## config.mk

```make
export PLATFORM = asap7
export DESIGN_NAME = hash_learn_flat
export DESIGN_NICKNAME = d
export VERILOG_FILES = /design/src/rtl/hash_learn_pkg.sv /design/src/rtl/hash_learn_if.sv /design/src/rtl/hash_learn_tick.sv /design/src/rtl/hash_learn.sv /design/src/flat_wrapper.sv
export SDC_FILE = /design/constraint.sdc
export NUM_CORES = 1
export LEC_CHECK = 0
export ABC_AREA = 1
export ABC_CLOCK_PERIOD_IN_PS = 480
export BUFFER_PORTS_ARGS = -buffer_cell BUFx4_ASAP7_75t_R
export CAP_MARGIN = 20
export CORE_ASPECT_RATIO = 0.6
export CORE_MARGIN = 1.5
export CORE_UTILIZATION = 61
export CORNER = TC
export DETAILED_ROUTE_END_ITERATION = 12
export PLACE_DENSITY = 0.95
export SYNTH_ARGS = -nofsm -noshare
export SYNTH_HDL_FRONTEND = slang
export SYNTH_HIERARCHICAL = 1
export SYNTH_MINIMUM_KEEP_SIZE = 0
export SYNTH_SLANG_ARGS = --single-unit
```

## constraint.sdc

```tcl
# times in ps, capacitances in fF
create_clock -name clk -period 480 [get_ports clk]
set_input_delay 72 -clock clk [delete_from_list [all_inputs] [get_ports clk]]
set_output_delay 72 -clock clk [all_outputs]
set_load 2 [all_outputs]
```

## src/rtl/hash_learn_pkg.sv

```systemverilog
// Shared types for the hash-table learning engine: FSM state encoding.
package hash_learn_pkg;

  typedef enum logic [2:0] {
    ST_IDLE   = 3'd0,
    ST_LOOKUP = 3'd1,
    ST_LEARN  = 3'd2,
    ST_OUT    = 3'd3,
    ST_DEL    = 3'd4
  } state_t;

endpackage

```

## src/rtl/hash_learn_if.sv

```systemverilog
// Record, result, management-delete and table-request signals of the learning engine.
// Handshakes: in_valid/in_ready and out_valid/out_ready transfer on a clock edge where
// both are high; valid is held with stable data until that edge. del_req and h_req are
// held until their one-cycle ack pulse (del_ack / h_ack).
interface hash_learn_if #(
  parameter int KEYWIDTH   = 20,
  parameter int VALUEWIDTH = 2
);
  logic [KEYWIDTH-1:0]   in_src;
  logic [KEYWIDTH-1:0]   in_dst;
  logic                  in_valid;
  logic                  in_ready;
  logic                  out_found;
  logic [VALUEWIDTH-1:0] out_value;
  logic                  out_new;
  logic                  out_valid;
  logic                  out_ready;
  logic [KEYWIDTH-1:0]   del_key;
  logic                  del_req;
  logic                  del_ack;
  logic                  del_found;
  logic [KEYWIDTH-1:0]   h_key;
  logic [VALUEWIDTH-1:0] h_value;
  logic                  h_add;
  logic                  h_update;
  logic                  h_del;
  logic                  h_req;
  logic                  h_ack;
  logic                  h_found;
  logic [VALUEWIDTH-1:0] h_found_value;
  logic                  h_ovf;

  // Engine side: requester toward the table, responder toward parser/management.
  modport master (
    input  in_src, in_dst, in_valid, out_ready, del_key, del_req,
           h_ack, h_found, h_found_value, h_ovf,
    output in_ready, out_found, out_value, out_new, out_valid, del_ack, del_found,
           h_key, h_value, h_add, h_update, h_del, h_req
  );

  modport slave (
    output in_src, in_dst, in_valid, out_ready, del_key, del_req,
           h_ack, h_found, h_found_value, h_ovf,
    input  in_ready, out_found, out_value, out_new, out_valid, del_ack, del_found,
           h_key, h_value, h_add, h_update, h_del, h_req
  );
endinterface

```

## src/rtl/hash_learn_tick.sv

```systemverilog
// Age-tick generator: prescaler of TICK_CYCLES clocks advancing a wrapping timestamp.
module hash_learn_tick #(
  parameter int TICK_CYCLES = 1000000,
  parameter int VALUEWIDTH  = 2
) (
  input  logic                  clk,
  input  logic                  reset,
  output logic [VALUEWIDTH-1:0] tstamp
);
  localparam int PW = (TICK_CYCLES > 1) ? $clog2(TICK_CYCLES) : 1;
  localparam logic [PW-1:0] LAST = PW'(TICK_CYCLES - 1);

  logic [PW-1:0]         r_cnt;
  logic [VALUEWIDTH-1:0] r_tstamp;

  always_ff @(posedge clk) begin
    if (reset) begin
      r_cnt    <= '0;
      r_tstamp <= '0;
    end else if (r_cnt == LAST) begin
      r_cnt    <= '0;
      r_tstamp <= r_tstamp + VALUEWIDTH'(1);
    end else begin
      r_cnt <= r_cnt + PW'(1);
    end
  end

  assign tstamp = r_tstamp;
endmodule

```

## src/rtl/hash_learn.sv

```systemverilog
// Learning engine: per record looks up dst, then adds/refreshes src with the current
// age tick; also serves management deletes. Talks to the hash table one request at a time.
module hash_learn
  import hash_learn_pkg::*;
#(
  parameter int KEYWIDTH    = 20,
  parameter int VALUEWIDTH  = 2,
  parameter int TICK_CYCLES = 1000000,
  parameter int CNTWIDTH    = 16
) (
  input  logic                  clk,
  input  logic                  reset,
  hash_learn_if.master          bus,
  output logic                  ovf,
  output logic [CNTWIDTH-1:0]   learn_count,
  output logic [CNTWIDTH-1:0]   del_count,
  output logic [VALUEWIDTH-1:0] tstamp,
  output state_t                dbg_state
);
  state_t                r_state;
  logic                  r_in_ready;
  logic [KEYWIDTH-1:0]   r_src;
  logic                  r_out_found;
  logic [VALUEWIDTH-1:0] r_out_value;
  logic                  r_out_new;
  logic                  r_out_valid;
  logic                  r_del_ack;
  logic                  r_del_found;
  logic [KEYWIDTH-1:0]   r_h_key;
  logic [VALUEWIDTH-1:0] r_h_value;
  logic                  r_h_add;
  logic                  r_h_update;
  logic                  r_h_del;
  logic                  r_h_req;
  logic                  r_ovf;
  logic [CNTWIDTH-1:0]   r_learn_count;
  logic [CNTWIDTH-1:0]   r_del_count;
  logic [VALUEWIDTH-1:0] w_tstamp;
  logic                  w_learn_new;

  hash_learn_tick #(
    .TICK_CYCLES(TICK_CYCLES),
    .VALUEWIDTH (VALUEWIDTH)
  ) u_tick (
    .clk   (clk),
    .reset (reset),
    .tstamp(w_tstamp)
  );

  // h_ovf is taken as seen on the ack cycle, so an add that overflowed is not new.
  assign w_learn_new = !bus.h_found && !bus.h_ovf;

  always_ff @(posedge clk) begin
    if (reset) begin
      r_state       <= ST_IDLE;
      r_in_ready    <= 1'b0;
      r_src         <= '0;
      r_out_found   <= 1'b0;
      r_out_value   <= '0;
      r_out_new     <= 1'b0;
      r_out_valid   <= 1'b0;
      r_del_ack     <= 1'b0;
      r_del_found   <= 1'b0;
      r_h_key       <= '0;
      r_h_value     <= '0;
      r_h_add       <= 1'b0;
      r_h_update    <= 1'b0;
      r_h_del       <= 1'b0;
      r_h_req       <= 1'b0;
      r_ovf         <= 1'b0;
      r_learn_count <= '0;
      r_del_count   <= '0;
    end else begin
      r_ovf     <= bus.h_ovf;
      r_del_ack <= 1'b0;
      case (r_state)
        ST_IDLE: begin
          if (r_in_ready) begin
            r_in_ready <= 1'b0;
            if (bus.in_valid) begin
              r_src      <= bus.in_src;
              r_h_key    <= bus.in_dst;
              r_h_value  <= '0;
              r_h_add    <= 1'b0;
              r_h_update <= 1'b0;
              r_h_del    <= 1'b0;
              r_h_req    <= 1'b1;
              r_state    <= ST_LOOKUP;
            end
          // del_ack high means the caller may still be holding the finished del_req.
          end else if (bus.del_req && !r_del_ack) begin
            r_h_key    <= bus.del_key;
            r_h_value  <= '0;
            r_h_add    <= 1'b0;
            r_h_update <= 1'b0;
            r_h_del    <= 1'b1;
            r_h_req    <= 1'b1;
            r_state    <= ST_DEL;
          end else if (bus.in_valid && !r_out_valid) begin
            r_in_ready <= 1'b1;
          end
        end
        ST_LOOKUP: begin
          if (bus.h_ack) begin
            r_h_req     <= 1'b0;
            r_out_found <= bus.h_found;
            r_out_value <= bus.h_found ? bus.h_found_value : '0;
            r_state     <= ST_LEARN;
          end
        end
        ST_LEARN: begin
          // h_req is low on entry (dropped on the lookup ack), so the learn issues one cycle later.
          if (!r_h_req) begin
            r_h_key    <= r_src;
            r_h_value  <= w_tstamp;
            r_h_add    <= 1'b1;
            r_h_update <= 1'b1;
            r_h_del    <= 1'b0;
            r_h_req    <= 1'b1;
          end else if (bus.h_ack) begin
            r_h_req       <= 1'b0;
            r_h_add       <= 1'b0;
            r_h_update    <= 1'b0;
            r_out_new     <= w_learn_new;
            r_learn_count <= r_learn_count + CNTWIDTH'(w_learn_new);
            r_out_valid   <= 1'b1;
            r_state       <= ST_OUT;
          end
        end
        ST_OUT: begin
          if (bus.out_ready) begin
            r_out_valid <= 1'b0;
            r_state     <= ST_IDLE;
          end
        end
        ST_DEL: begin
          if (bus.h_ack) begin
            r_h_req     <= 1'b0;
            r_h_del     <= 1'b0;
            r_del_ack   <= 1'b1;
            r_del_found <= bus.h_found;
            r_del_count <= r_del_count + CNTWIDTH'(bus.h_found);
            r_state     <= ST_IDLE;
          end
        end
        default: r_state <= ST_IDLE;
      endcase
    end
  end

  assign bus.in_ready  = r_in_ready;
  assign bus.out_found = r_out_found;
  assign bus.out_value = r_out_value;
  assign bus.out_new   = r_out_new;
  assign bus.out_valid = r_out_valid;
  assign bus.del_ack   = r_del_ack;
  assign bus.del_found = r_del_found;
  assign bus.h_key     = r_h_key;
  assign bus.h_value   = r_h_value;
  assign bus.h_add     = r_h_add;
  assign bus.h_update  = r_h_update;
  assign bus.h_del     = r_h_del;
  assign bus.h_req     = r_h_req;
  assign ovf           = r_ovf;
  assign learn_count   = r_learn_count;
  assign del_count     = r_del_count;
  assign tstamp        = w_tstamp;
  assign dbg_state     = r_state;
endmodule

```

## src/flat_wrapper.sv

```systemverilog
// flat-port wrapper written by rule: the top's interface ports become plain ports
module hash_learn_flat import hash_learn_pkg::*;
#(
  parameter int KEYWIDTH    = 20,
  parameter int VALUEWIDTH  = 2,
  parameter int TICK_CYCLES = 1000000,
  parameter int CNTWIDTH    = 16
)
  (clk, reset, ovf, learn_count, del_count, tstamp, dbg_state, bus_in_src, bus_in_dst, bus_in_valid, bus_out_ready, bus_del_key, bus_del_req, bus_h_ack, bus_h_found, bus_h_found_value, bus_h_ovf, bus_in_ready, bus_out_found, bus_out_value, bus_out_new, bus_out_valid, bus_del_ack, bus_del_found, bus_h_key, bus_h_value, bus_h_add, bus_h_update, bus_h_del, bus_h_req);
  hash_learn_if #(.KEYWIDTH(KEYWIDTH), .VALUEWIDTH(VALUEWIDTH)) bus_i ();
  input  logic clk;
  input  logic reset;
  output logic ovf;
  output logic [CNTWIDTH-1:0] learn_count;
  output logic [CNTWIDTH-1:0] del_count;
  output logic [VALUEWIDTH-1:0] tstamp;
  output state_t dbg_state;
  input wire logic [$bits(bus_i.in_src)-1:0] bus_in_src;
  input wire logic [$bits(bus_i.in_dst)-1:0] bus_in_dst;
  input wire logic [$bits(bus_i.in_valid)-1:0] bus_in_valid;
  input wire logic [$bits(bus_i.out_ready)-1:0] bus_out_ready;
  input wire logic [$bits(bus_i.del_key)-1:0] bus_del_key;
  input wire logic [$bits(bus_i.del_req)-1:0] bus_del_req;
  input wire logic [$bits(bus_i.h_ack)-1:0] bus_h_ack;
  input wire logic [$bits(bus_i.h_found)-1:0] bus_h_found;
  input wire logic [$bits(bus_i.h_found_value)-1:0] bus_h_found_value;
  input wire logic [$bits(bus_i.h_ovf)-1:0] bus_h_ovf;
  output wire logic [$bits(bus_i.in_ready)-1:0] bus_in_ready;
  output wire logic [$bits(bus_i.out_found)-1:0] bus_out_found;
  output wire logic [$bits(bus_i.out_value)-1:0] bus_out_value;
  output wire logic [$bits(bus_i.out_new)-1:0] bus_out_new;
  output wire logic [$bits(bus_i.out_valid)-1:0] bus_out_valid;
  output wire logic [$bits(bus_i.del_ack)-1:0] bus_del_ack;
  output wire logic [$bits(bus_i.del_found)-1:0] bus_del_found;
  output wire logic [$bits(bus_i.h_key)-1:0] bus_h_key;
  output wire logic [$bits(bus_i.h_value)-1:0] bus_h_value;
  output wire logic [$bits(bus_i.h_add)-1:0] bus_h_add;
  output wire logic [$bits(bus_i.h_update)-1:0] bus_h_update;
  output wire logic [$bits(bus_i.h_del)-1:0] bus_h_del;
  output wire logic [$bits(bus_i.h_req)-1:0] bus_h_req;
  assign bus_i.in_src = bus_in_src;
  assign bus_i.in_dst = bus_in_dst;
  assign bus_i.in_valid = bus_in_valid;
  assign bus_i.out_ready = bus_out_ready;
  assign bus_i.del_key = bus_del_key;
  assign bus_i.del_req = bus_del_req;
  assign bus_i.h_ack = bus_h_ack;
  assign bus_i.h_found = bus_h_found;
  assign bus_i.h_found_value = bus_h_found_value;
  assign bus_i.h_ovf = bus_h_ovf;
  assign bus_in_ready = bus_i.in_ready;
  assign bus_out_found = bus_i.out_found;
  assign bus_out_value = bus_i.out_value;
  assign bus_out_new = bus_i.out_new;
  assign bus_out_valid = bus_i.out_valid;
  assign bus_del_ack = bus_i.del_ack;
  assign bus_del_found = bus_i.del_found;
  assign bus_h_key = bus_i.h_key;
  assign bus_h_value = bus_i.h_value;
  assign bus_h_add = bus_i.h_add;
  assign bus_h_update = bus_i.h_update;
  assign bus_h_del = bus_i.h_del;
  assign bus_h_req = bus_i.h_req;
  hash_learn #(.KEYWIDTH(KEYWIDTH), .VALUEWIDTH(VALUEWIDTH), .TICK_CYCLES(TICK_CYCLES), .CNTWIDTH(CNTWIDTH)) u_core (.clk(clk), .reset(reset), .bus(bus_i), .ovf(ovf), .learn_count(learn_count), .del_count(del_count), .tstamp(tstamp), .dbg_state(dbg_state));
endmodule
```

## asap7_excerpts/config.mk

```make
# Excerpt of asap7/config.mk
# The design's config.mk overrides what is set with ?=.
export DONT_USE_CELLS          = *x1p*_ASAP7* *xp*_ASAP7*
export DONT_USE_CELLS          += SDF* ICG*
export IO_PLACER_H             ?= M4
export IO_PLACER_V             ?= M5
export MIN_ROUTING_LAYER       ?= M2
export MIN_CLK_ROUTING_LAYER   ?= M4
export MAX_ROUTING_LAYER       ?= M7
```

## asap7_excerpts/tech.lef

```lef
# Excerpt of asap7/lef/asap7_tech_1x_201209.lef
LAYER M2
  TYPE ROUTING ;
  DIRECTION HORIZONTAL ;
  WIDTH 0.018 ;
  PITCH 0.045 0.036 ;
END M2
LAYER M3
  TYPE ROUTING ;
  DIRECTION VERTICAL ;
  PITCH 0.036 ;
  WIDTH 0.018 ;
END M3
LAYER M4
  TYPE ROUTING ;
  DIRECTION HORIZONTAL ;
  PITCH 0.048 ;
  WIDTH 0.024 ;
END M4
LAYER M5
  TYPE ROUTING ;
  DIRECTION VERTICAL ;
  PITCH 0.048 ;
  WIDTH 0.024 ;
END M5
LAYER M6
  TYPE ROUTING ;
  DIRECTION HORIZONTAL ;
  PITCH 0.064 ;
  WIDTH 0.032 ;
END M6
LAYER M7
  TYPE ROUTING ;
  DIRECTION VERTICAL ;
  PITCH 0.064 ;
  WIDTH 0.032 ;
  TYPE ROUTING ;
  DIRECTION VERTICAL ;
END M7
# Excerpt of asap7/lef/asap7sc7p5t_28_R_1x_220121a.lef
SITE asap7sc7p5t
  CLASS CORE ;
  SIZE 0.054 BY 0.270 ;
END asap7sc7p5t
```

## asap7_excerpts/setRC.tcl

```tcl
# Excerpt of asap7/setRC.tcl
# kohm/um and fF/um, for estimates until the routed wires are extracted.
set_layer_rc -layer M2 -resistance 4.62311E-02 -capacitance 1.84542E-01
set_layer_rc -layer M3 -resistance 3.63251E-02 -capacitance 1.53955E-01
set_layer_rc -layer M4 -resistance 2.03083E-02 -capacitance 1.89434E-01
set_layer_rc -layer M5 -resistance 1.93005E-02 -capacitance 1.71593E-01
set_layer_rc -layer M6 -resistance 1.18619E-02 -capacitance 1.76146E-01
set_layer_rc -layer M7 -resistance 1.25311E-02 -capacitance 1.47030E-01
set_wire_rc -signal -resistance 3.23151E-02 -capacitance 1.73323E-01
set_wire_rc -clock -resistance 5.13971E-02 -capacitance 1.44549E-01
```

## asap7_excerpts/cells.lib

```liberty
/* Excerpt of the cell library that the flow read, with its values unchanged. It holds, for a
   selection of cell families, the type with the most total area after synthesis (run 1). Some cells
   of the worst setup path after synthesis (run 1) are included. Some of that path's arcs have their
   delay table, with only the index points near the path's slews and loads. All files have the units
   and conditions of the first. Everything else is left out. */
/* asap7/lib/NLDM/asap7sc7p5t_INVBUF_RVT_TT_nldm_220122.lib.gz */
library (asap7sc7p5t_INVBUF_RVT_TT_nldm_211120) {
  delay_model : table_lookup;
  capacitive_load_unit (1,ff);
  leakage_power_unit : "1pW";
  time_unit : "1ps";
  voltage_unit : "1V";
  nom_temperature : 25;
  nom_voltage : 0.7;
  operating_conditions (PVT_0P7V_25C) {
    process : 1;
    temperature : 25;
    voltage : 0.7;
  }
  lu_table_template (delay_template_7x7_x1) {
    variable_1 : input_net_transition;
    variable_2 : total_output_net_capacitance;
  }
  cell (BUFx3_ASAP7_75t_R) {
    area : 0.08748;
    pin (Y) {
      direction : output;
      function : "A";
      timing () {
        related_pin : "A";
        timing_sense : positive_unate;
        timing_type : combinational;
        cell_fall (delay_template_7x7_x1) {
          index_1 ("10, 20");
          index_2 ("5.76, 11.52, 23.04");
          values ( \
            "24.3236, 30.9962, 43.6936", \
            "27.9728, 34.4761, 47.1618" \
          );
        }
      }
    }
    pin (A) {
      direction : input;
      capacitance : 0.62959;
      rise_capacitance : 0.62959;
      fall_capacitance : 0.629566;
    }
  }
  cell (INVx2_ASAP7_75t_R) {
    area : 0.05832;
    pin (Y) {
      direction : output;
      function : "!A";
      timing () {
        related_pin : "A";
        timing_sense : negative_unate;
        timing_type : combinational;
        cell_fall (delay_template_7x7_x1) {
          index_1 ("10, 20, 40, 80");
          index_2 ("2.88, 5.76");
          values ( \
            "9.83937, 14.5092", \
            "12.9774, 18.1067", \
            "17.2747, 24.2315", \
            "22.9061, 32.6405" \
          );
        }
      }
    }
    pin (A) {
      direction : input;
      capacitance : 1.19281;
      rise_capacitance : 1.19281;
      fall_capacitance : 1.19161;
    }
  }
}
/* asap7/lib/NLDM/asap7sc7p5t_SEQ_RVT_TT_nldm_220123.lib */
library (asap7sc7p5t_SEQ_RVT_TT_nldm_220123) {
  cell (DFFHQNx1_ASAP7_75t_R) {
    area : 0.2916;
    leakage_power () {
      value : 229.737;
    }
    pin (QN) {
      direction : output;
      function : "IQN";
    }
    pin (CLK) {
      direction : input;
      capacitance : 0.474736;
      rise_capacitance : 0.474467;
      fall_capacitance : 0.474736;
    }
    pin (D) {
      direction : input;
      capacitance : 0.558822;
      rise_capacitance : 0.558822;
      fall_capacitance : 0.555706;
    }
    ff (IQN,IQNN) {
      clocked_on : "CLK";
      next_state : "!D";
    }
  }
}
/* asap7/lib/NLDM/asap7sc7p5t_SIMPLE_RVT_TT_nldm_211120.lib.gz */
library (asap7sc7p5t_SIMPLE_RVT_TT_nldm_211120) {
  lu_table_template (delay_template_7x7_x1) {
    variable_1 : input_net_transition;
    variable_2 : total_output_net_capacitance;
  }
  cell (AND2x2_ASAP7_75t_R) {
    area : 0.08748;
    pin (Y) {
      direction : output;
      function : "(A * B)";
      timing () {
        related_pin : "B";
        timing_sense : positive_unate;
        timing_type : combinational;
        cell_fall (delay_template_7x7_x1) {
          index_1 ("5, 10, 20, 40");
          index_2 ("1.44, 2.88");
          values ( \
            "19.0076, 22.1021", \
            "20.6979, 23.8095", \
            "24.3725, 27.4639", \
            "30.8326, 34.0313" \
          );
        }
      }
    }
    pin (A) {
      direction : input;
      capacitance : 0.483326;
      rise_capacitance : 0.483326;
      fall_capacitance : 0.470103;
    }
    pin (B) {
      direction : input;
      capacitance : 0.526322;
      rise_capacitance : 0.526025;
      fall_capacitance : 0.526322;
    }
  }
  cell (NAND2x1_ASAP7_75t_R) {
    area : 0.08748;
    leakage_power () {
      value : 91.2355;
    }
    pin (Y) {
      direction : output;
      function : "(!A) + (!B)";
      timing () {
        related_pin : "B";
        timing_sense : negative_unate;
        timing_type : combinational;
        cell_fall (delay_template_7x7_x1) {
          index_1 ("10, 20, 40");
          index_2 ("0.72, 1.44");
          values ( \
            "8.14373, 10.2745", \
            "10.2158, 13.1088", \
            "12.9037, 16.8992" \
          );
        }
      }
    }
    pin (A) {
      direction : input;
      capacitance : 0.990183;
      rise_capacitance : 0.990183;
      fall_capacitance : 0.953971;
    }
    pin (B) {
      direction : input;
      capacitance : 0.990331;
      rise_capacitance : 0.988843;
      fall_capacitance : 0.990331;
    }
  }
  cell (NOR2x1_ASAP7_75t_R) {
    area : 0.08748;
    leakage_power () {
      value : 82.0628;
    }
    pin (Y) {
      direction : output;
      function : "(!A * !B)";
      timing () {
        related_pin : "B";
        timing_sense : negative_unate;
        timing_type : combinational;
        cell_rise (delay_template_7x7_x1) {
          index_1 ("5, 10, 20, 40");
          index_2 ("1.44, 2.88, 5.76");
          values ( \
            "11.1629, 16.8677, 28.0452", \
            "12.7294, 18.3724, 29.6078", \
            "15.8252, 21.623, 32.8967", \
            "20.4139, 27.8606, 39.4473" \
          );
        }
      }
    }
    pin (A) {
      direction : input;
      capacitance : 1.00136;
      rise_capacitance : 0.963743;
      fall_capacitance : 1.00136;
    }
    pin (B) {
      direction : input;
      capacitance : 1.01718;
      rise_capacitance : 1.01718;
      fall_capacitance : 1.01471;
    }
  }
  cell (OR4x1_ASAP7_75t_R) {
    area : 0.10206;
    pin (Y) {
      direction : output;
      function : "(A) + (B) + (C) + (D)";
      timing () {
        related_pin : "D";
        timing_sense : positive_unate;
        timing_type : combinational;
        cell_fall (delay_template_7x7_x1) {
          index_1 ("20, 40");
          index_2 ("0.72, 1.44");
          values ( \
            "39.549, 43.6281", \
            "42.9612, 47.0284" \
          );
        }
      }
    }
    pin (A) {
      direction : input;
      capacitance : 0.596175;
      rise_capacitance : 0.596175;
      fall_capacitance : 0.592498;
    }
    pin (B) {
      direction : input;
      capacitance : 0.551855;
      rise_capacitance : 0.541074;
      fall_capacitance : 0.551855;
    }
    pin (C) {
      direction : input;
      capacitance : 0.547777;
      rise_capacitance : 0.537029;
      fall_capacitance : 0.547777;
    }
    pin (D) {
      direction : input;
      capacitance : 0.567232;
      rise_capacitance : 0.554792;
      fall_capacitance : 0.567232;
    }
  }
}
```

======== Use of the excerpt's cells after synthesis (run 1) ========
cells by type
  cell type                      number  area of all instances (sq um)
  DFFHQNx1                       111     32.368
  NAND2x1                        107     9.360
  NOR2x1                         100     8.748
  AND2x2                         37      3.237
  BUFx3                          8       0.700
  INVx2                          7       0.408
  OR4x1                          1       0.102
  types not in the excerpt (24)  424     41.130
  total                          795     96.053

======== Slew, load and delay along the worst setup path after synthesis (run 1) ========
Ideal clock, no wire load.
launch
  path kind ............................... in2reg
  input arrival ........................... 72.0 ps
arcs
  cell type  pins    edges         input transition (ps)  output load (fF)  cell delay (ps)  output arrival (ps)
  BUFx3      A to Y  rise to rise  0.0                    8.87              24.5             96.5
  INVx2      A to Y  rise to fall  29.9                   4.17              17.8             114.3
  OR4x1      D to Y  fall to fall  20.3                   0.63              39.1             153.4
  BUFx3      A to Y  fall to fall  13.6                   6.11              26.0             179.4
  NOR2x1     B to Y  fall to rise  18.3                   3.93              25.2             204.6
  NAND2x1    B to Y  rise to fall  38.9                   1.35              16.2             220.7
  AND2x2     B to Y  fall to fall  18.9                   0.53              22.0             242.7
  AND2x2     B to Y  fall to fall  7.5                    0.56              18.0             260.7
end of the path
  arrival ................................. 260.7 ps
  data required time ...................... 474.7 ps
  path slack .............................. 213.9 ps

==> impl_metrics.toml, run 1 <==
[synth]
yosys_warnings = 34
syn-num-nets = 865
yosysSeqAreaShare_pct = 33.7
syn_avg_cell_area_um2 = 0.121
yosysUniqueCellTypes = 31
synthCells = 795
syn_area_um2 = 96.1
synth-seq-cells = 111

[status]
outcome = "finished clean"

[timing]
timing.setup.tns_ps = 0
setup_slack_ps = 97.8
fin_crit_sh_pct = 79.6
slew_viol_final = 0
setup_violations = 0
rsz0062_at_grt = "false"
clock_skew_ps = 6.60
max_slew_margin_pct = 55.0
worst_pin_slew_ps = 144
max_freq_ghz = 2.62
hold_viol_final = 0
fin_hold_ws_ps = 25.3
fin_crit_ps = 382

[place]
place_inst = 979
gp_congestion = 0.587
io_buffers = 141
place_area_um2 = 110
dp_hpwl_mm = 1.56
dp_slack_ps = 107

[global_route]
grt_pass1_wl_mm = 3.10
grt_pass1_vias = 6224
grt_start_max_net_pins = 41
overflow = 0
track_usage_pct = 9.67

[critical_path]
slowest_delay_ps = 81
startpoint_type = "register"
r2r_end = "u_core/bus.h_key[12]"
cp-end-kind = "register"
slowest_stage = "DFFHQNx1"
crit_fanout = 23
critPathKind = "reg2reg"
r2r_slack_ps = 98
worstPathArrival_ps = 435
reg2reg_depth = 8
cpMostUsedCell = "NAND2x2"
path_cells = "NAND2x2 > NOR2x2 > NAND2x2 > AND2x4 > NAND2x2 > BUFx6f > OAI21x1 > AOI21x1"
r2r_start = "u_core/dbg_state[0]"
required_ps = 533

[min_path]
hp-class = "in2reg"
hold_depth = 2
hp-start = "bus_h_ovf"
min_to = "u_core/ovf"

[cts]
htreeDepth = 3
clk_pin_slew_ps = 35
cts_made_buffers = 9
post-cts-setup-buffers = 0
clk_latency_ps = 70
ctsHoldBuffers = 0
clockBufferDepth = 2
clock-root-buffer = "BUFx4"
cts.sink_count = 111
ctsResizeCount = 0
cts_tree = "done"

[drt]
route.detailed.drc = 0
vias_per_cell = 6.95
ant_nets = 0
via_count = 6911
firstDrtPassIters = 4
drtIter0Drc = 154
wire_per_inst_um = 1.96
routed_wl_mm = 1.95

[power]
pwr-share-seq_pct = 44.2
power.density_mw_per_mm2 = 7040
finalPower_mw = 0.792
p_sw_share_pct = 34.9
p_clk_share_pct = 21.0
p_leak_nw = 103
internal_power_mw = 0.515
switchingPower_mw = 0.277
ir_drop_uv = 3870
pwr-share-comb_pct = 34.8

[layout]
stdcell_count = 995
area_growth_pct = 17.1
antenna_cells = 0
finalInstanceArea_um2 = 112
drive_gt1_share_pct = 28.5
post-route-util_pct = 73.7
final_net_count = 990
final_common_cell = "BUFx4"
layout_common_cells = "BUFx4 (150), DFFHQNx1 (111), INVx1 (109)"

[die]
die_area_um2 = 244
ioPinCount = 142
rows = 35
die-width_um = 19.2
coreArea_um2 = 153
dieHeight_um = 12.7
start_util_pct = 63.0

[flow_run]
drv_cap = 0
[power by group through the flow]
stage | Clock (mW) | Combinational [mW] | Sequential (mW)
floorplan | 0 | 0.204 | 0.359
finish | 0.166 | 0.275 | 0.350
global placement | 0 | 0.271 | 0.363
global route | 0.175 | 0.288 | 0.352
detailed placement | 0 | 0.275 | 0.364
CTS | 0.167 | 0.276 | 0.351
[flip-flops by register name (all words and copies together) (netlist names), 2 cells and up]
signal                flops
u_core/learn_count       16
u_core/bus.out_value      2
u_core/r_src             20
u_core/u_tick/r_cnt      20
u_core/bus.h_key         20
u_core/u_tick/tstamp      2
u_core/dbg_state          3
u_core/bus.h_value        2
u_core/del_count         16
[logic make-up after synthesis]
logic type | Yosys count | synth area share [%]
flip-flops | 111 | 33.7
AND/OR/NAND/NOR | 324 | 33.6
AO/OA/AOI/OAI | 193 | 21.8
XOR/XNOR | 12 | 2.00
buffers and inverters | 155 | 8.91
[layout make-up]
cell class | count | area, um2
fillers | 735 | 40.1
multi-input cells | 529 | 55.1
clock buffers | 12 | 1.68
flip-flops and latches | 111 | 32.4
repair buffers | 149 | 15.2
clock inverters | 4 | 0.598
inverters | 120 | 5.45
well taps | 70 | 2.04
[cells in the mapped netlist]
cell	instances	area, um2
DFFHQNx1	111	32.4
INVx1	110	4.81
NAND2x1	107	9.36
NOR2x1	100	8.75
OAI21x1	64	7.46
AO21x1	59	5.16
AOI21x1	56	6.53
AND2x2	37	3.24
BUFx2	20	1.46
NAND3x1	20	3.21
NOR2x2	17	2.48
AND3x1	13	1.14
NOR3x1	9	1.44
OA21x2	9	0.919
XOR2x2	9	1.44
BUFx3	8	0.700
INVx2	7	0.408
NAND2x2	7	1.02
AOI211x1	5	0.875
BUFx6f	5	0.729
OR3x1	4	0.350
AND4x1	3	0.306
INVx3	3	0.219
XNOR2x2	3	0.481
AND2x4	2	0.292
OR2x2	2	0.175
AND3x2	1	0.102
BUFx4f	1	0.117
BUFx5	1	0.117
NAND3x2	1	0.292
OR4x1	1	0.102
[worst max-delay path by stage]
stage	startpoint	end	cells after the start	slack [ps]
after floorplan	bus_h_ack	u_core/learn_count[8]	8	214
after global placement	u_core/dbg_state[0]	u_core/bus.h_key[17]	8	117
after detailed placement	u_core/dbg_state[0]	u_core/bus.h_key[14]	8	107
after CTS	u_core/dbg_state[0]	u_core/bus.h_key[13]	8	105
after global routing	u_core/dbg_state[0]	u_core/bus.h_key[14]	8	83
final	u_core/dbg_state[0]	u_core/bus.h_key[12]	8	98
[worst max-delay path: cells and delay by family, from the launching register on]
family	cells	cell delay, ps
simple gates	5	188
flops	1	81
buf+inv	1	49
compound gates	2	34
[layer usage]
metal  track usage, %  vias to the layer above  part of all wire (%)  routed length (um)
M7                  0                        -                     0                   0
M6                  0                        0                     0                   0
M5               2.50                        0                   3.7                  73
M4               3.03                       90                    12                 237
M3               16.3                      472                    41                 804
M2               25.8                     3613                    43                 835
M1                  -                     2736                     -                   -
Power figures use the tool's default switching activity.
==> run 2, diff against run 1 <==
--- a/config.mk
+++ b/config.mk
@@ -6,15 +6,15 @@
 export NUM_CORES = 1
 export LEC_CHECK = 0
 export ABC_AREA = 1
-export ABC_CLOCK_PERIOD_IN_PS = 480
+export ABC_CLOCK_PERIOD_IN_PS = 310
 export BUFFER_PORTS_ARGS = -buffer_cell BUFx4_ASAP7_75t_R
 export CAP_MARGIN = 20
 export CORE_ASPECT_RATIO = 0.6
 export CORE_MARGIN = 1.5
-export CORE_UTILIZATION = 61
+export CORE_UTILIZATION = 51
 export CORNER = TC
 export DETAILED_ROUTE_END_ITERATION = 12
-export PLACE_DENSITY = 0.95
+export PLACE_DENSITY = 0.88
 export SYNTH_ARGS = -nofsm -noshare
 export SYNTH_HDL_FRONTEND = slang
 export SYNTH_HIERARCHICAL = 1
==> constraint.sdc (replaced) <==
# times in ps, capacitances in fF
create_clock -name clk -period 310 [get_ports clk]
set_input_delay 46.5 -clock clk [delete_from_list [all_inputs] [get_ports clk]]
set_output_delay 46.5 -clock clk [all_outputs]
set_load 2 [all_outputs]
==> run 2 against run 1 <==
Effect of this change: register-to-register slack got worse by 80 ps; worst setup slack got worse by 80 ps; sequential power grew 55%; first-iteration DRC count decreased by 14%; utilization decreased by 11 points; count of clock-buffer cells in the layout shrank 1; cell count is 1.6% higher; design area is 0.49% higher; critical path type unchanged; critical endpoint unchanged; largest power group unchanged.
==> impl_metrics.toml, run 2 (same netlist as run 1, synthesis figures left out) <==
[global_route]
track_usage_pct = 8.64
grt_start_max_net_pins = 41
overflow = 0
grt_pass1_vias = 6189
grt_pass1_wl_mm = 3.17

[layout]
layout_common_cells = "BUFx4 (150), DFFHQNx1 (111), INVx1 (109)"
drive_gt1_share_pct = 29.3
multi_input_area_um2 = 55.1
final_common_cell = "BUFx4"
final_net_count = 1000
area_growth_pct = 17.7
regArea_um2 = 32.4
fillers = 922
antenna_cells = 0
finalInstanceArea_um2 = 113

[power]
p_leak_nw = 105
ir_drop_uv = 4430
power.density_mw_per_mm2 = 10600

[die]
ioPinCount = 142
coreArea_um2 = 181
dieHeight_um = 13.6
start_util_pct = 53.0
rows = 38
die-width_um = 20.7
die_area_um2 = 282

[cts]
htreeDepth = 3
cts.sink_count = 111
cts_tree = "done"
clock-root-buffer = "BUFx4"
clockBufferDepth = 2
cts_made_buffers = 9
clk_pin_slew_ps = 34
post-cts-setup-buffers = 0
clk_latency_ps = 70

[drt]
firstDrtPassIters = 4
ant_nets = 0
top_layer_used = "M5"
route.detailed.drc = 0
wire_per_inst_um = 1.95
wl_m2_um = 881
vias_per_cell = 6.73
wl_m4_um = 236
via_count = 6804
routed_wl_mm = 1.97
drtIter0Drc = 133
route.m3.wl_um = 773

[critical_path]
r2r_start = "u_core/dbg_state[1]"
reg2reg_depth = 8
worstPathArrival_ps = 346
required_ps = 363
crit_fanout = 22
r2r_slack_ps = 18
startpoint_type = "register"
r2r_end = "u_core/bus.h_key[12]"
critPathKind = "reg2reg"
cp-end-kind = "register"

[place]
place_area_um2 = 111
dp_slack_ps = 24.4
io_buffers = 141
gp_congestion = 0.610
dp_hpwl_mm = 1.60

[timing]
clock_skew_ps = 6.62
fin_crit_ps = 292
max_slew_margin_pct = 73.1
timing.setup.tns_ps = 0
setup_violations = 0
rsz0062_at_grt = "false"
hold_viol_final = 0
slew_viol_final = 0
fin_crit_sh_pct = 94.3
max_freq_ghz = 3.42
setup_slack_ps = 17.8
worst_pin_slew_ps = 86.1

[flow_run]
drv_cap = 0

[min_path]
hp-class = "in2reg"
hold_depth = 2
min_to = "u_core/del_count[11]"
hp-start = "reset"

[status]
outcome = "finished clean"
## run 2: area by class of cell
type,count,share of cell area [%]
Multi-Input combinational cell,529,48.8
Sequential cell,111,28.6
Timing Repair Buffer,159,14.4
Inverter,120,4.82
Tap cell,76,1.96
Clock buffer,11,0.980
Clock inverter,5,0.451
## run 2: how the worst max path moves through the flow
stage	slack (ps)	cells past startpoint	to	startpoint
after detailed placement	24	8	u_core/bus.h_key[1]	u_core/dbg_state[1]
after floorplan	45	9	u_core/del_count[9]	u_core/dbg_state[2]
after global placement	32	8	u_core/bus.h_key[4]	u_core/dbg_state[0]
after CTS	25	8	u_core/bus.h_key[1]	u_core/dbg_state[1]
final	18	8	u_core/bus.h_key[12]	u_core/dbg_state[1]
after global routing	9	8	u_core/bus.h_key[14]	u_core/dbg_state[1]
## run 2: repair_timing
action,CTS,global route
resized for setup,0,0
hold buffers,1,0
hold endpoints to repair,1,0
## run 2: power by group
group / internal (mW) / switching, mW / leakage (nW)
sequential: 0.503 / 0.0401 / 24.5
clock: 0.0721 / 0.147 / 1.92
combinational: 0.191 / 0.242 / 78.1
total: 0.766 / 0.429 / 105
## run 2: layer usage
layer	vias up	GRT usage, %
M3	433	13.9
M7	-	0
M5	0	2.36
M1	2756	-
M2	3525	23.4
M6	0	0
M4	90	2.72
## run 2: stage by stage
stage               power (mW)  hold slack, ps  utilization (%)  cells
CTS                       1.20            3.40             62.4   1011
global route              1.23           0.892             62.4   1011
global placement         0.992            53.1             61.5    994
detailed placement       0.997            53.4             61.5    994
floorplan                0.873            41.2                -    795
finish                    1.20            4.62             62.4   1011
## run 2: worst max-delay path: stages (launching register included)
cell	delay, ps
DFFHQNx1	86
INVx2	26
NOR2x2	22
OAI21x1	25
AND2x4	28
NAND2x2	14
BUFx6f	32
OAI21x1	18
AOI21x1	16
==> run 3, diff against run 2 <==
--- a/config.mk
+++ b/config.mk
@@ -6,15 +6,15 @@
 export NUM_CORES = 1
 export LEC_CHECK = 0
 export ABC_AREA = 1
-export ABC_CLOCK_PERIOD_IN_PS = 310
+export ABC_CLOCK_PERIOD_IN_PS = 347
 export BUFFER_PORTS_ARGS = -buffer_cell BUFx4_ASAP7_75t_R
 export CAP_MARGIN = 20
 export CORE_ASPECT_RATIO = 0.6
 export CORE_MARGIN = 1.5
-export CORE_UTILIZATION = 51
+export CORE_UTILIZATION = 61
 export CORNER = TC
 export DETAILED_ROUTE_END_ITERATION = 12
-export PLACE_DENSITY = 0.88
+export PLACE_DENSITY = 0.95
 export SYNTH_ARGS = -nofsm -noshare
 export SYNTH_HDL_FRONTEND = slang
 export SYNTH_HIERARCHICAL = 1
==> constraint.sdc (replaced) <==
# times in ps, capacitances in fF
create_clock -name clk -period 347 [get_ports clk]
set_input_delay 52.05 -clock clk [delete_from_list [all_inputs] [get_ports clk]]
set_output_delay 52.05 -clock clk [all_outputs]
set_load 2 [all_outputs]
==> run 3 against run 2 <==
Effect of this change: design area down 0.54%; critical path depth did not move; clock skew fell by 0.66 ps; worst setup slack improved by 16 ps; cell count shrank 1.1%; sequential power decreased by 11%; via count shrank 0.13%; critical endpoint unchanged.
==> impl_metrics.toml, run 3 (same netlist as run 1, synthesis figures left out) <==
[status]
outcome = "finished clean"

[layout]
fillers = 775
layout_common_cells = "BUFx4 (150), DFFHQNx1 (111), INVx1 (109)"
final_common_cell = "BUFx4"
drive_gt1_share_pct = 28.9
antenna_cells = 0
area_growth_pct = 17.0
final_net_count = 995

[drt]
vias_per_cell = 6.80
firstDrtPassIters = 4
routed_wl_mm = 1.94
via_count = 6795
ant_nets = 0
drtIter0Drc = 115
route.detailed.drc = 0
wire_per_inst_um = 1.94

[global_route]
overflow = 0
grt_start_max_net_pins = 36
grt_pass1_vias = 6254
track_usage_pct = 9.55
grt_pass1_wl_mm = 3.08

[timing]
rsz0062_at_grt = "false"
fin_crit_ps = 313
timing.setup.tns_ps = 0
max_freq_ghz = 3.20
clock_skew_ps = 5.95
fin_crit_sh_pct = 90.1
setup_violations = 0
worst_pin_slew_ps = 122
slew_viol_final = 0
max_slew_margin_pct = 62.0
hold_viol_final = 0

[min_path]
hp-class = "in2reg"

[die]
start_util_pct = 63.0
die-width_um = 19.2
ioPinCount = 142
die_area_um2 = 244
dieHeight_um = 12.7
rows = 35
coreArea_um2 = 153

[power]
power.density_mw_per_mm2 = 9550
p_leak_nw = 104
finalPower_mw = 1.07
ir_drop_uv = 5620

[critical_path]
cp-end-kind = "register"
crit_fanout = 18
worstPathArrival_ps = 366
startpoint_type = "register"
required_ps = 400
r2r_slack_ps = 34
critPathKind = "reg2reg"

[cts]
clock-root-buffer = "BUFx4"
cts_made_buffers = 9
htreeDepth = 3
cts.sink_count = 111
clk_pin_slew_ps = 33
clk_latency_ps = 68
ctsResizeCount = 0
cts_tree = "done"
post-cts-setup-buffers = 0
clockBufferDepth = 2
ctsHoldBuffers = 0

[flow_run]
drv_cap = 0

[place]
dp_hpwl_mm = 1.56
gp_congestion = 0.609
io_buffers = 141
## run 3: cell count changes in the layout (fill, tap and decap cells not counted)
cell and change:
INVx6 -2, BUFx6f -2, INVx5 +2, BUFx3 -2, BUFx10 +1, BUFx2 -2
## run 3: worst max-delay path: stages, from the launching register on
cell and delay (ps):
DFFHQNx1 85, INVx2 26, NOR2x2 22, OAI21x1 25, AND2x4 28, NAND2x2 33, BUFx6f 40, OAI21x1 16
AOI21x1 17
## run 3: final timing paths
check                                     startpoint              endpoint  cells past startpoint
worst min register to register  u_core/bus.h_key[11]  u_core/bus.h_key[11]                      1
worst min-delay path                       bus_h_ovf            u_core/ovf                      2
worst max register to register   u_core/dbg_state[1]  u_core/bus.h_key[12]                      8
worst max-delay path             u_core/dbg_state[1]  u_core/bus.h_key[12]                      8
## run 3: routing by layer
metal  share of wire [%]  GRT usage (%)  up-vias  wire, um
M7                     0              0        -         0
M6                     0              0        0         0
M5                   3.9           2.38        2        75
M4                    11           2.74       88       214
M3                    42           16.1      431       804
M2                    43           25.8     3528       841
M1                     -              -     2746         -
## run 3: area by class of cell
cell class | instances | area [um2] | area share [%]
sequential | 111 | 32.4 | 28.8
clock inverter | 5 | 0.481 | 0.428
timing repair buffer | 154 | 15.7 | 14.0
multi-input combinational | 529 | 55.1 | 49.0
clock buffer | 11 | 1.24 | 1.10
inverter | 120 | 5.45 | 4.85
tap | 70 | 2.04 | 1.82
## run 3: per-stage QoR
step	instances	setup slack (ps)	utilization [%]	hold WS, ps	instance area (um2)
final	1000	34.3	73.7	8.34	112
after global routing	1000	23.6	73.7	3.27	112
after CTS	1000	38.0	73.7	6.50	112
after detailed placement	984	42.2	72.5	53.2	111
after global placement	984	48.2	72.5	52.9	111
after floorplan	795	82.4	-	46.8	96.1
## run 3: where the power goes
| group | total (mW) | internal, mW | switching, mW |
|---|---|---|---|
| sequential | 0.485 | 0.450 | 0.0357 |
| combinational | 0.385 | 0.169 | 0.217 |
| clock | 0.203 | 0.0731 | 0.130 |
| total | 1.07 | 0.691 | 0.382 |
